===== src/rtl/sign_reduction.sv =====
// rtl/sign_reduction.sv - registered narrowing of a signed word with overflow flag and count (SIGN_SAT_EN selects saturation)
module sign_reduction #(
  parameter int IN_W  = 8,
  parameter int OUT_W = 3
) (
  input  logic             clk,
  input  logic             rst_n,
  input  logic [IN_W-1:0]  in_sign,
  input  logic             in_valid,
  output logic             in_ready,
  output logic [OUT_W-1:0] out_sign,
  output logic             out_valid,
  input  logic             out_ready,
  output logic             out_ovf,
  output logic [7:0]       ovf_cnt,
  input  logic             clr_cnt
);

  logic [OUT_W-1:0] out_sign_q, out_sign_d;
  logic             out_ovf_q, out_ovf_d;
  logic             out_valid_q, out_valid_d;
  logic [7:0]       ovf_cnt_q, ovf_cnt_d;

  logic                  in_xfer;
  logic                  out_xfer;
  logic                  ovf;
  logic [IN_W-OUT_W:0]   top_bits;
  logic [OUT_W-1:0]      reduced;

`ifdef SIGN_SAT_EN
  localparam logic [OUT_W-1:0] SAT_MAX = {1'b0, {(OUT_W-1){1'b1}}};
  localparam logic [OUT_W-1:0] SAT_MIN = {1'b1, {(OUT_W-1){1'b0}}};
`endif

  // The register frees up when empty or when its word leaves this cycle.
  assign in_ready = !out_valid_q || out_ready;
  assign in_xfer  = in_valid && in_ready;
  assign out_xfer = out_valid_q && out_ready;

  // The word fits only if everything from the new sign bit upward is a copy of the sign.
  assign top_bits = in_sign[IN_W-1:OUT_W-1];
  assign ovf      = !((&top_bits) || !(|top_bits));

  // Pick the narrowed value: clamp to the extreme on overflow, or plain truncation.
  always_comb begin
    reduced = in_sign[OUT_W-1:0];
`ifdef SIGN_SAT_EN
    if (ovf) begin
      reduced = in_sign[IN_W-1] ? SAT_MIN : SAT_MAX;
    end
`endif
  end

  // Output holding register and saturating overflow counter next state.
  always_comb begin
    out_sign_d  = out_sign_q;
    out_ovf_d   = out_ovf_q;
    out_valid_d = out_valid_q;
    ovf_cnt_d   = ovf_cnt_q;

    if (in_xfer) begin
      out_sign_d  = reduced;
      out_ovf_d   = ovf;
      out_valid_d = 1'b1;
    end else if (out_xfer) begin
      out_valid_d = 1'b0;
    end

    // A clear that coincides with a counted word leaves that one word counted.
    if (clr_cnt) begin
      ovf_cnt_d = (in_xfer && ovf) ? 8'd1 : 8'd0;
    end else if (in_xfer && ovf && (ovf_cnt_q != 8'hFF)) begin
      ovf_cnt_d = ovf_cnt_q + 8'd1;
    end
  end

  // State register; reset discards any held word immediately.
  always_ff @(posedge clk or negedge rst_n) begin
    if (!rst_n) begin
      out_sign_q  <= '0;
      out_ovf_q   <= 1'b0;
      out_valid_q <= 1'b0;
      ovf_cnt_q   <= 8'd0;
    end else begin
      out_sign_q  <= out_sign_d;
      out_ovf_q   <= out_ovf_d;
      out_valid_q <= out_valid_d;
      ovf_cnt_q   <= ovf_cnt_d;
    end
  end

  assign out_sign  = out_sign_q;
  assign out_ovf   = out_ovf_q;
  assign out_valid = out_valid_q;
  assign ovf_cnt   = ovf_cnt_q;

endmodule


===== config.mk =====
export PLATFORM = asap7
export DESIGN_NAME = sign_reduction
export DESIGN_NICKNAME = d
export VERILOG_FILES = /design/src/rtl/sign_reduction.sv
export SDC_FILE = /design/constraint.sdc
export NUM_CORES = 1
export LEC_CHECK = 0
export BUFFER_PORTS_ARGS = -buffer_cell BUFx2_ASAP7_75t_R
export CAP_MARGIN = 20
export CORE_ASPECT_RATIO = 1.4
export CORE_MARGIN = 1.5
export CORE_UTILIZATION = 45
export CORNER = TC
export DETAILED_ROUTE_END_ITERATION = 12
export GPL_ROUTABILITY_DRIVEN = 0
export GPL_TIMING_DRIVEN = 0
export PLACE_DENSITY = 0.71
export SYNTH_ARGS = -nofsm -noshare
export SYNTH_HDL_FRONTEND = slang
export SYNTH_SLANG_ARGS = --single-unit

===== constraint.sdc =====
# times in ps, capacitances in fF
create_clock -name clk -period 250 [get_ports clk]
set_clock_uncertainty 10 [all_clocks]
set_input_delay 50 -clock clk [delete_from_list [all_inputs] [get_ports clk]]
set_output_delay 50 -clock clk [all_outputs]
set_load 0.5 [all_outputs]

==> results of run 1 <==
## worst max path at each step
stage,end,from,slack [ps]
2_1_floorplan,ovf_cnt[4],ovf_cnt[3],-10
5_1_grt,ovf_cnt[5],ovf_cnt[2],-10
4_1_cts,ovf_cnt[4],ovf_cnt[2],-4
6_report,ovf_cnt[4],ovf_cnt[4],-4
3_5_place_dp,ovf_cnt[4],ovf_cnt[3],-24
3_3_place_gp,ovf_cnt[4],ovf_cnt[3],-21
## registers in the layout, summed over array words and instances (netlist names)
| signal | cells |
|---|---|
| out_ovf | 1 |
| ovf_cnt | 8 |
| out_sign | 3 |
| out_valid | 1 |
## power by group
group          total (mW)  switching (mW)  internal, mW
clock network      0.0367          0.0205        0.0162
registers          0.0501         0.00344        0.0467
logic              0.0304          0.0143        0.0160
total               0.117          0.0383        0.0790
## layer usage
layer | up-vias | global-route usage | wire length (µm)
M2 | 463 | 0.0787 | 72
M7 | - | 0 | 0
M3 | 51 | 0.103 | 121
M5 | 0 | 0.0280 | 14
M1 | 339 | - | -
M4 | 19 | 0.0211 | 18
M6 | 0 | 0 | 0
## logic make-up (layout without fill, tap and decap cells)
kind of cell              Yosys count  in the layout  share of synthesized area
DFF                                13             13                      0.471
buffers and inverters              18             56                     0.0879
AOI/OAI and AO/OA                  14             14                      0.141
xor gates and xnor gates            1              1                     0.0167
and+or+nand+nor                    31             31                      0.279
other                               1             13                    0.00418
## cells in the final DEF (no fill, tap or decap), drive strengths merged
cell / instances
BUF: 40
INV: 16
DFFASRHQN: 13
TIEHI: 13
NOR2: 6
AO21: 6
OR2: 5
OR4: 4
AND4: 4
NAND2: 4
AND3: 3
OR3: 2
OA21: 2
AND2: 2
OA211: 2
OAI21: 2
NAND3: 1
XNOR2: 1
AOI21: 1
AO221: 1
## per-stage QoR
step                      setup WS, ps  TNS [ps]  cell area [µm²]  std cells  hold WS, ps
after global routing             -9.95     -32.1             15.0        168         10.0
after CTS                        -4.37     -6.39             15.0        168         11.3
final                            -3.91     -8.18             15.0        168         10.9
after detailed placement         -23.6     -94.8             14.0        156         46.7
after global placement           -21.3     -87.6             14.0        156         46.6
after floorplan                  -10.2     -36.6             11.0         90         18.8
## layout make-up
| type | count | area, µm² |
|---|---|---|
| plain buffers | 1 | 0.0729 |
| tie cells | 13 | 0.569 |
| repair buffers | 35 | 2.67 |
| clock buffers | 4 | 0.292 |
| inverters | 16 | 0.700 |
| well taps | 40 | 1.17 |
| flip-flops and latches | 13 | 4.93 |
| multi-input cells | 46 | 4.62 |
| fillers | 139 | 6.85 |
## what timing repair did
item                                    CTS  global route
endpoints found under the setup margin    6             6
setup buffers                             8             0
hold buffers                              1             0
gates resized for setup                   0             1
pin swaps                                 4             8
endpoints found under the hold margin    13             0
## critical path: cells and delay by family, from the launching register on
family / cells / cell delay (ps)
flip-flops: 1 / 65
AND/OR/NAND/NOR: 5 / 163
==> out/qor.json, run 1 <==
{
  "final_layout": {
    "synthToLayoutAreaGrowth_pct": 43.7,
    "antenna_cells_inserted": 0,
    "layout.core_utilization": 0.687,
    "finalNetCount": 142,
    "layout-drive-gt1-share": 0.422
  },
  "sta": {
    "finalCriticalPeriod_ps": 254,
    "achievable-frequency_mhz": 3940,
    "timing.final.crit_share": 1.02,
    "max-slew-margin-rel": 0.820,
    "endpoints_failing_setup": 3,
    "hold_violations": 0,
    "timing_worst_slew_pin_value_ps": 57.5,
    "timing.final.ws_setup_ps": -3.91,
    "rsz0062_at_grt": "yes",
    "timing_max_transition_violations_final": 0
  },
  "global_routing": {
    "pin_count_of_the_biggest_net_entering_global_routing": 14,
    "track_usage": 0.0474,
    "overflow": 0,
    "first_global_vias": 887,
    "grt_pass1_wl_um": 369
  },
  "floorplanning": {
    "floorplan.initialDensity": 0.478,
    "floorplan.die.height_um": 8.70,
    "dieWidth_um": 7.07,
    "fp.coreArea_um2": 21.9,
    "pin_count": 27,
    "die_area_um2": 61.5,
    "rows": 20
  },
  "yosys": {
    "synth_top_area_frac": 0.471,
    "synth_top_area_cell": "DFFASRHQNx1_ASAP7_75t_R",
    "synth_warnings": 1,
    "netlist-cell-type-count": 23,
    "synthTopCellsByCount": "INVx1_ASAP7_75t_R, DFFASRHQNx1_ASAP7_75t_R, NOR2x1_ASAP7_75t_R",
    "synthesis.instances": 78,
    "synth_ff_type": "DFFASRHQNx1_ASAP7_75t_R",
    "synthMostInstantiatedCell": "INVx1_ASAP7_75t_R",
    "synth_top_cells_by_area": "DFFASRHQNx1_ASAP7_75t_R, INVx1_ASAP7_75t_R, NOR2x1_ASAP7_75t_R",
    "ys_seq_elements": 13,
    "synthesis.area_um2": 10.5,
    "synth_seq_area_share": 0.471,
    "asyncSetResetFlopFracSynth": 1.00,
    "synthesis.area_per_instance_um2": 0.134
  },
  "clock_tree": {
    "clock_latency_ps": 42,
    "clkTransAtPathRegs_ps": 25,
    "ctsRootBufferMaster": "BUFx2_ASAP7_75t_R",
    "cts_tree": "built",
    "cts_sinks": 13,
    "maximum_count_of_clock_buffers_along_a_single_path": 2,
    "htree_levels": 1,
    "cts_inserted_buffers": 3
  },
  "power_and_ir_drop": {
    "static_leakage_power_nw": 10.9,
    "max-vdd-ir-drop_uv": 2730,
    "total_power_mw": 0.117,
    "power.density_nw_per_um2": 7810
  },
  "critical_path": {
    "crit_arrival_ps": 271,
    "cp_common_cell": "OR4x1_ASAP7_75t_R",
    "cp_max_fo": 4,
    "timing.critical_path.to_type": "flop",
    "timing.critical_path.slowest_stage_cell": "DFFASRHQNx1_ASAP7_75t_R",
    "worst_r2r_path_depth": 5,
    "path_class": "reg2reg",
    "req_time_crit_path_ps": 267,
    "type_of_element_launching_the_critical_path": "flop",
    "crit-reg2reg-launch": "ovf_cnt[4]",
    "timing.critical_path.slowest_cell_delay_ps": 65,
    "timing.critical_path.cells": "OR4x1 -> OR4x1 -> AND4x2 -> NAND2x1 -> AND3x1",
    "critical_path.reg2reg.endpoint": "ovf_cnt[4]",
    "worst-r2r-setup-slack_ps": -4
  },
  "route": {
    "routed_via_density": 5.19,
    "vias": 872,
    "drtAntennaViolNets": 0,
    "drtPass1Iterations": 2,
    "drc_errors": 0,
    "wl_um": 226,
    "route.detailed.wl_per_inst_um": 1.35,
    "initialDrtViolationCount": 5
  },
  "run": {
    "max-cap-violations": 0
  },
  "outcome": {
    "outcome": "finished with violations",
    "failing_checks": "negative setup slack"
  },
  "placement": {
    "hpwlAfterDp_um": 180,
    "port_buffers": 26
  },
  "worst_hold_path": {
    "min_path_type": "in2async"
  }
}
Power figures use the tool's default switching activity.
==> run 2, diff against run 1 <==
--- a/config.mk
+++ b/config.mk
@@ -14,7 +14,7 @@
 export DETAILED_ROUTE_END_ITERATION = 12
 export GPL_ROUTABILITY_DRIVEN = 0
 export GPL_TIMING_DRIVEN = 0
-export PLACE_DENSITY = 0.71
+export PLACE_DENSITY = 0.84
 export SYNTH_ARGS = -nofsm -noshare
 export SYNTH_HDL_FRONTEND = slang
 export SYNTH_SLANG_ARGS = --single-unit
==> run 2 against run 1 <==
Effect of this change: the run still ends with negative setup slack unresolved; die area unchanged; global-route usage increased by 0.14 points; setup slack got worse by 4.2 ps; maximum frequency decreased by 1.6%; clock-buffer cell count unchanged; design area increased by 0.39%; clock power about the same; largest cell class unchanged; largest power group unchanged; highest routed layer unchanged.
==> out/qor.json, run 2 (same netlist as run 1, synthesis figures left out) <==
{
  "final_layout": {
    "synthToLayoutAreaGrowth_pct": 44.2,
    "finalNetCount": 142,
    "most-common-layout-cells": "BUFx2_ASAP7_75t_R, INVx1_ASAP7_75t_R, DFFASRHQNx1_ASAP7_75t_R, TIEHIx1_ASAP7_75t_R, BUFx3_ASAP7_75t_R",
    "antenna_cells_inserted": 0,
    "largest_register_ff_count": 8,
    "layout.core_utilization": 0.689,
    "layout.cells.most_common": "BUFx2_ASAP7_75t_R",
    "seqCellArea_um2": 4.93,
    "filler_cell_count": 123,
    "area_of_combinational_cells_with_multiple_inputs_um2": 4.62,
    "layout-drive-gt1-share": 0.422
  },
  "power_and_ir_drop": {
    "p_sw_frac": 0.323,
    "switching_power_mw": 0.0378,
    "sequentialPowerShare": 0.426,
    "max-vdd-ir-drop_uv": 2680,
    "power_frac_clock": 0.311,
    "internal_power_mw": 0.0794,
    "comb_power_share": 0.263,
    "static_leakage_power_nw": 11.0,
    "power.density_nw_per_um2": 7780
  },
  "critical_path": {
    "critical_path.reg2reg.endpoint": "ovf_cnt[1]",
    "crit_arrival_ps": 285,
    "type_of_element_launching_the_critical_path": "flop",
    "cp_common_cell": "OR4x1_ASAP7_75t_R",
    "cp_max_fo": 4,
    "timing.critical_path.slowest_cell_delay_ps": 65,
    "req_time_crit_path_ps": 277,
    "worst-path-buf-inv": 0,
    "timing.critical_path.to_type": "flop",
    "path_class": "reg2reg",
    "worst_r2r_path_depth": 5,
    "critPathTopFamily": "simple AND/OR/NAND/NOR gates",
    "timing.critical_path.slowest_stage_cell": "DFFASRHQNx1_ASAP7_75t_R",
    "worst-r2r-setup-slack_ps": -8,
    "crit-reg2reg-launch": "ovf_cnt[4]",
    "timing.critical_path.cells": "OR4x1 -> OR4x1 -> AND4x1 -> OR2x2 -> OA211x2"
  },
  "global_routing": {
    "pin_count_of_the_biggest_net_entering_global_routing": 14,
    "track_usage": 0.0488,
    "overflow": 0,
    "grt_pass1_wl_um": 387,
    "first_global_vias": 862
  },
  "floorplanning": {
    "die_area_um2": 61.5,
    "pin_count": 27,
    "rows": 20,
    "floorplan.die.height_um": 8.70,
    "dieWidth_um": 7.07,
    "floorplan.initialDensity": 0.478,
    "fp.coreArea_um2": 21.9
  },
  "placement": {
    "port_buffers": 26,
    "dp_worst_setup_slack_ps": -25.9,
    "hpwlAfterDp_um": 184
  },
  "clock_tree": {
    "clkTransAtPathRegs_ps": 24,
    "cts_inserted_buffers": 3,
    "cts_sinks": 13,
    "htree_levels": 1,
    "maximum_count_of_clock_buffers_along_a_single_path": 2,
    "ctsRootBufferMaster": "BUFx2_ASAP7_75t_R",
    "clock_latency_ps": 42,
    "cts_tree": "built"
  },
  "route": {
    "drtAntennaViolNets": 0,
    "routed_via_density": 5.09,
    "detailroute.wirelength.m4_um": 30,
    "initialDrtViolationCount": 30,
    "wl_m2_um": 75,
    "drtPass1Iterations": 2,
    "vias": 855,
    "m3_wirelength_um": 115,
    "drc_errors": 0,
    "highest_routed_metal_layer": "M5",
    "wl_um": 227,
    "route.detailed.wl_per_inst_um": 1.35
  },
  "sta": {
    "max-slew-margin-rel": 0.816,
    "timing.final.ws_setup_ps": -8.11,
    "timing_worst_slew_pin_value_ps": 59.0,
    "hold_violations": 0,
    "rsz0062_at_grt": "yes",
    "achievable-frequency_mhz": 3870,
    "endpoints_failing_setup": 4,
    "timing.final.crit_share": 1.03,
    "finalCriticalPeriod_ps": 258,
    "timing_max_transition_violations_final": 0
  },
  "outcome": {
    "outcome": "finished with violations",
    "failing_checks": "negative setup slack"
  },
  "worst_hold_path": {
    "min_to": "ovf_cnt[7]",
    "hold_start": "clr_cnt",
    "min_path_type": "in2reg",
    "whs_path_depth": 2
  },
  "run": {
    "max-cap-violations": 0
  }
}
==> run 2: through the flow <==
| step | std cells | total power [mW] | hold WS, ps | cell area (µm²) | TNS, ps |
|---|---|---|---|---|---|
| 2_1_floorplan | 90 | 0.0676 | 18.8 | 11.0 | -36.6 |
| 3_3_place_gp | 156 | 0.0792 | 46.4 | 14.0 | -100 |
| 3_5_place_dp | 156 | 0.0798 | 47.1 | 14.0 | -113 |
| 4_1_cts | 168 | 0.118 | 10.2 | 15.1 | -23.1 |
| 5_1_grt | 168 | 0.122 | 9.57 | 15.1 | -55.6 |
| 6_report | 168 | 0.117 | 11.0 | 15.1 | -25.2 |
==> run 2: worst max path at each step <==
stage	slack [ps]	endpoint	depth (start not counted)	start
floorplan	-10	ovf_cnt[4]	5	ovf_cnt[3]
global placement	-23	ovf_cnt[4]	5	ovf_cnt[3]
detailed placement	-26	ovf_cnt[4]	5	ovf_cnt[3]
CTS	-7	ovf_cnt[4]	5	ovf_cnt[5]
global route	-14	ovf_cnt[4]	5	ovf_cnt[4]
finish	-8	ovf_cnt[1]	5	ovf_cnt[4]
==> run 2: layer usage <==
metal,vias up,track usage
M3,53,0.0999
M4,13,0.0340
M5,0,0.0140
M6,0,0
M1,339,-
M7,-,0
M2,450,0.0915
==> run 2: cell type report <==
cell class,instances,share of cell area
clock buffers,4,0.0193
plain buffers,1,0.00484
tie cells,13,0.0377
inverters,16,0.0464
well taps,40,0.0774
repair buffers,35,0.181
multi-input cells,46,0.307
flip-flops and latches,13,0.327
==> run 2: repair_timing <==
item	CTS	global route
pin swaps	7	8
hold buffers	1	0
setup buffers	8	0
gates resized for setup	1	0
endpoints found under the setup margin	6	6
hold endpoints to repair	13	0
==> run 2: power by group through the flow <==
| stage | registers (mW) | clock network (mW) | logic [mW] |
|---|---|---|---|
| 3_3_place_gp | 0.0517 | 0 | 0.0275 |
| 3_5_place_dp | 0.0518 | 0 | 0.0280 |
| 4_1_cts | 0.0500 | 0.0369 | 0.0310 |
| 5_1_grt | 0.0503 | 0.0385 | 0.0328 |
| 2_1_floorplan | 0.0513 | 0 | 0.0163 |
| 6_report | 0.0499 | 0.0364 | 0.0309 |
==> run 3, diff against run 2 <==
==> config.mk (replaced) <==
export PLATFORM = asap7
export DESIGN_NAME = sign_reduction
export DESIGN_NICKNAME = d
export VERILOG_FILES = /design/src/rtl/sign_reduction.sv
export SDC_FILE = /design/constraint.sdc
export NUM_CORES = 1
export LEC_CHECK = 0
export CAP_MARGIN = 20
export CORE_MARGIN = 1.5
export CORE_UTILIZATION = 54
export CORNER = TC
export DETAILED_ROUTE_END_ITERATION = 12
export DONT_BUFFER_PORTS = 1
export GPL_ROUTABILITY_DRIVEN = 0
export GPL_TIMING_DRIVEN = 0
export PLACE_DENSITY = 0.83
export SYNTH_ARGS = -nofsm -noshare
export SYNTH_HDL_FRONTEND = slang
export SYNTH_SLANG_ARGS = --single-unit
==> run 3 against run 2 <==
Effect of this change: the flow still finishes with violations (negative setup slack); setup slack got worse by 0.93 ps; combinational power decreased by 28%; non-clock buffer count decreased by 22; highest routed layer unchanged; largest cell class unchanged; worst hold slack got worse by 6.4 ps; critical endpoint is now ovf_cnt[4].
==> out/qor.json, run 3 (same netlist as run 1, synthesis figures left out) <==
{
  "route": {
    "routed_via_density": 5.70,
    "drtAntennaViolNets": 0,
    "route.detailed.wl_per_inst_um": 1.50,
    "initialDrtViolationCount": 20,
    "wl_um": 204,
    "drc_errors": 0,
    "drtPass1Iterations": 3,
    "vias": 775
  },
  "global_routing": {
    "overflow": 0,
    "pin_count_of_the_biggest_net_entering_global_routing": 14,
    "grt_pass1_wl_um": 335,
    "first_global_vias": 729,
    "track_usage": 0.0508
  },
  "power_and_ir_drop": {
    "static_leakage_power_nw": 8.70,
    "power.density_nw_per_um2": 8250,
    "total_power_mw": 0.108,
    "max-vdd-ir-drop_uv": 2510
  },
  "final_layout": {
    "layout.cells.most_common": "INVx1_ASAP7_75t_R",
    "largest_register_ff_count": 8,
    "antenna_cells_inserted": 0,
    "finalNetCount": 120,
    "most-common-layout-cells": "INVx1_ASAP7_75t_R, DFFASRHQNx1_ASAP7_75t_R, TIEHIx1_ASAP7_75t_R, BUFx2_ASAP7_75t_R",
    "synthToLayoutAreaGrowth_pct": 24.7,
    "fin_cells": 136,
    "layout-drive-gt1-share": 0.292,
    "area_of_combinational_cells_with_multiple_inputs_um2": 4.56,
    "seqCellArea_um2": 4.93,
    "filler_cell_count": 95,
    "layout.core_utilization": 0.736,
    "design_area_um2": 13.0
  },
  "run": {
    "max-cap-violations": 0
  },
  "sta": {
    "hold_violations": 0,
    "finalCriticalPeriod_ps": 259,
    "max-slew-margin-rel": 0.823,
    "setup_total_negative_slack_ps": -20.0,
    "achievable-frequency_mhz": 3860,
    "timing_max_transition_violations_final": 0,
    "rsz0062_at_grt": "yes",
    "endpoints_failing_setup": 4,
    "timing.final.ws_setup_ps": -9.05,
    "timing.final.crit_share": 1.04,
    "timing_worst_slew_pin_value_ps": 56.5
  },
  "clock_tree": {
    "cts_inserted_buffers": 3,
    "clock_latency_ps": 41,
    "htree_levels": 1,
    "clkTransAtPathRegs_ps": 23,
    "number_of_cells_upsized_or_downsized_after_cts": 0,
    "maximum_count_of_clock_buffers_along_a_single_path": 2,
    "cts_tree": "built",
    "cts_sinks": 13,
    "ctsRootBufferMaster": "BUFx2_ASAP7_75t_R"
  },
  "critical_path": {
    "cp_common_cell": "OR4x1_ASAP7_75t_R",
    "timing.critical_path.cells": "OR4x1 -> OR4x1 -> AND4x2 -> NAND2x1 -> AND3x1",
    "req_time_crit_path_ps": 267,
    "crit-reg2reg-launch": "ovf_cnt[4]",
    "worst_r2r_path_depth": 5,
    "critical_path.reg2reg.endpoint": "ovf_cnt[4]",
    "cp_max_fo": 4,
    "timing.critical_path.slowest_stage_cell": "DFFASRHQNx1_ASAP7_75t_R",
    "worst-r2r-setup-slack_ps": -9,
    "type_of_element_launching_the_critical_path": "flop",
    "crit_arrival_ps": 276,
    "timing.critical_path.to_type": "flop",
    "path_class": "reg2reg",
    "timing.critical_path.slowest_cell_delay_ps": 65
  },
  "worst_hold_path": {
    "min_to": "ovf_cnt[7]",
    "whs_path_depth": 2,
    "min_path_type": "in2reg",
    "hold_start": "clr_cnt"
  },
  "outcome": {
    "outcome": "finished with violations",
    "failing_checks": "negative setup slack"
  },
  "floorplanning": {
    "rows": 15,
    "fp.coreArea_um2": 17.7,
    "floorplan.initialDensity": 0.590,
    "floorplan.die.height_um": 7.40,
    "die_area_um2": 54.7,
    "dieWidth_um": 7.40,
    "pin_count": 27
  },
  "placement": {
    "hpwlAfterDp_um": 156,
    "placed_cell_area_um2": 11.9,
    "port_buffers": 0,
    "dp.cells": 120
  }
}
## run 3: cell types whose count changed in the layout (fill, tap and decap cells not counted), sizes merged
cell / before / now
BUF: 40 / 18
## run 3: area by class of cell
class,count,share of cell area
clock buffer,4,0.0224
sequential,13,0.378
buffer,1,0.00559
tie,13,0.0436
inverter,16,0.0537
multi-input combinational,46,0.350
tap,30,0.0671
timing repair buffer,13,0.0794
## run 3: worst max-delay path by stage
stage / startpoint / to / slack [ps]
after floorplan: ovf_cnt[3] / ovf_cnt[4] / -10
after global placement: ovf_cnt[3] / ovf_cnt[4] / -19
after detailed placement: ovf_cnt[3] / ovf_cnt[4] / -22
after CTS: ovf_cnt[4] / ovf_cnt[4] / -7
after global routing: ovf_cnt[4] / ovf_cnt[4] / -17
final: ovf_cnt[4] / ovf_cnt[4] / -9
## run 3: where the power goes
| group | switching (mW) | internal (mW) |
|---|---|---|
| Sequential | 0.00326 | 0.0467 |
| Combinational | 0.0115 | 0.0107 |
| Clock | 0.0191 | 0.0162 |
| Total | 0.0339 | 0.0737 |
## run 3: worst max-delay path: cells and delay by family (launching register included)
kind	cells	cell delay [ps]
DFF	1	65
and+or+nand+nor	5	168
## run 3: routing by layer
layer | up-vias | global-route usage | wire, µm
M1 | 296 | - | -
M2 | 400 | 0.101 | 67
M3 | 65 | 0.0854 | 83
M4 | 14 | 0.0311 | 34
M5 | 0 | 0.0373 | 18
M6 | 0 | 0 | 0
M7 | - | 0 | 0
## run 3: what timing repair did
item                                   in CTS  in global routing
setup buffers                               6                  0
endpoints found under the hold margin      18                  0
pin swaps                                   3                  1
hold buffers                                7                  0
setup endpoints to repair                   6                  5
## run 3: per-stage QoR
| stage | hold slack, ps | setup WS (ps) |
|---|---|---|
| floorplan | 18.8 | -10.2 |
| global placement | 19.1 | -19.2 |
| detailed placement | 19.1 | -22.1 |
| CTS | 3.92 | -7.13 |
| global route | 0.748 | -17.4 |
| finish | 4.54 | -9.05 |
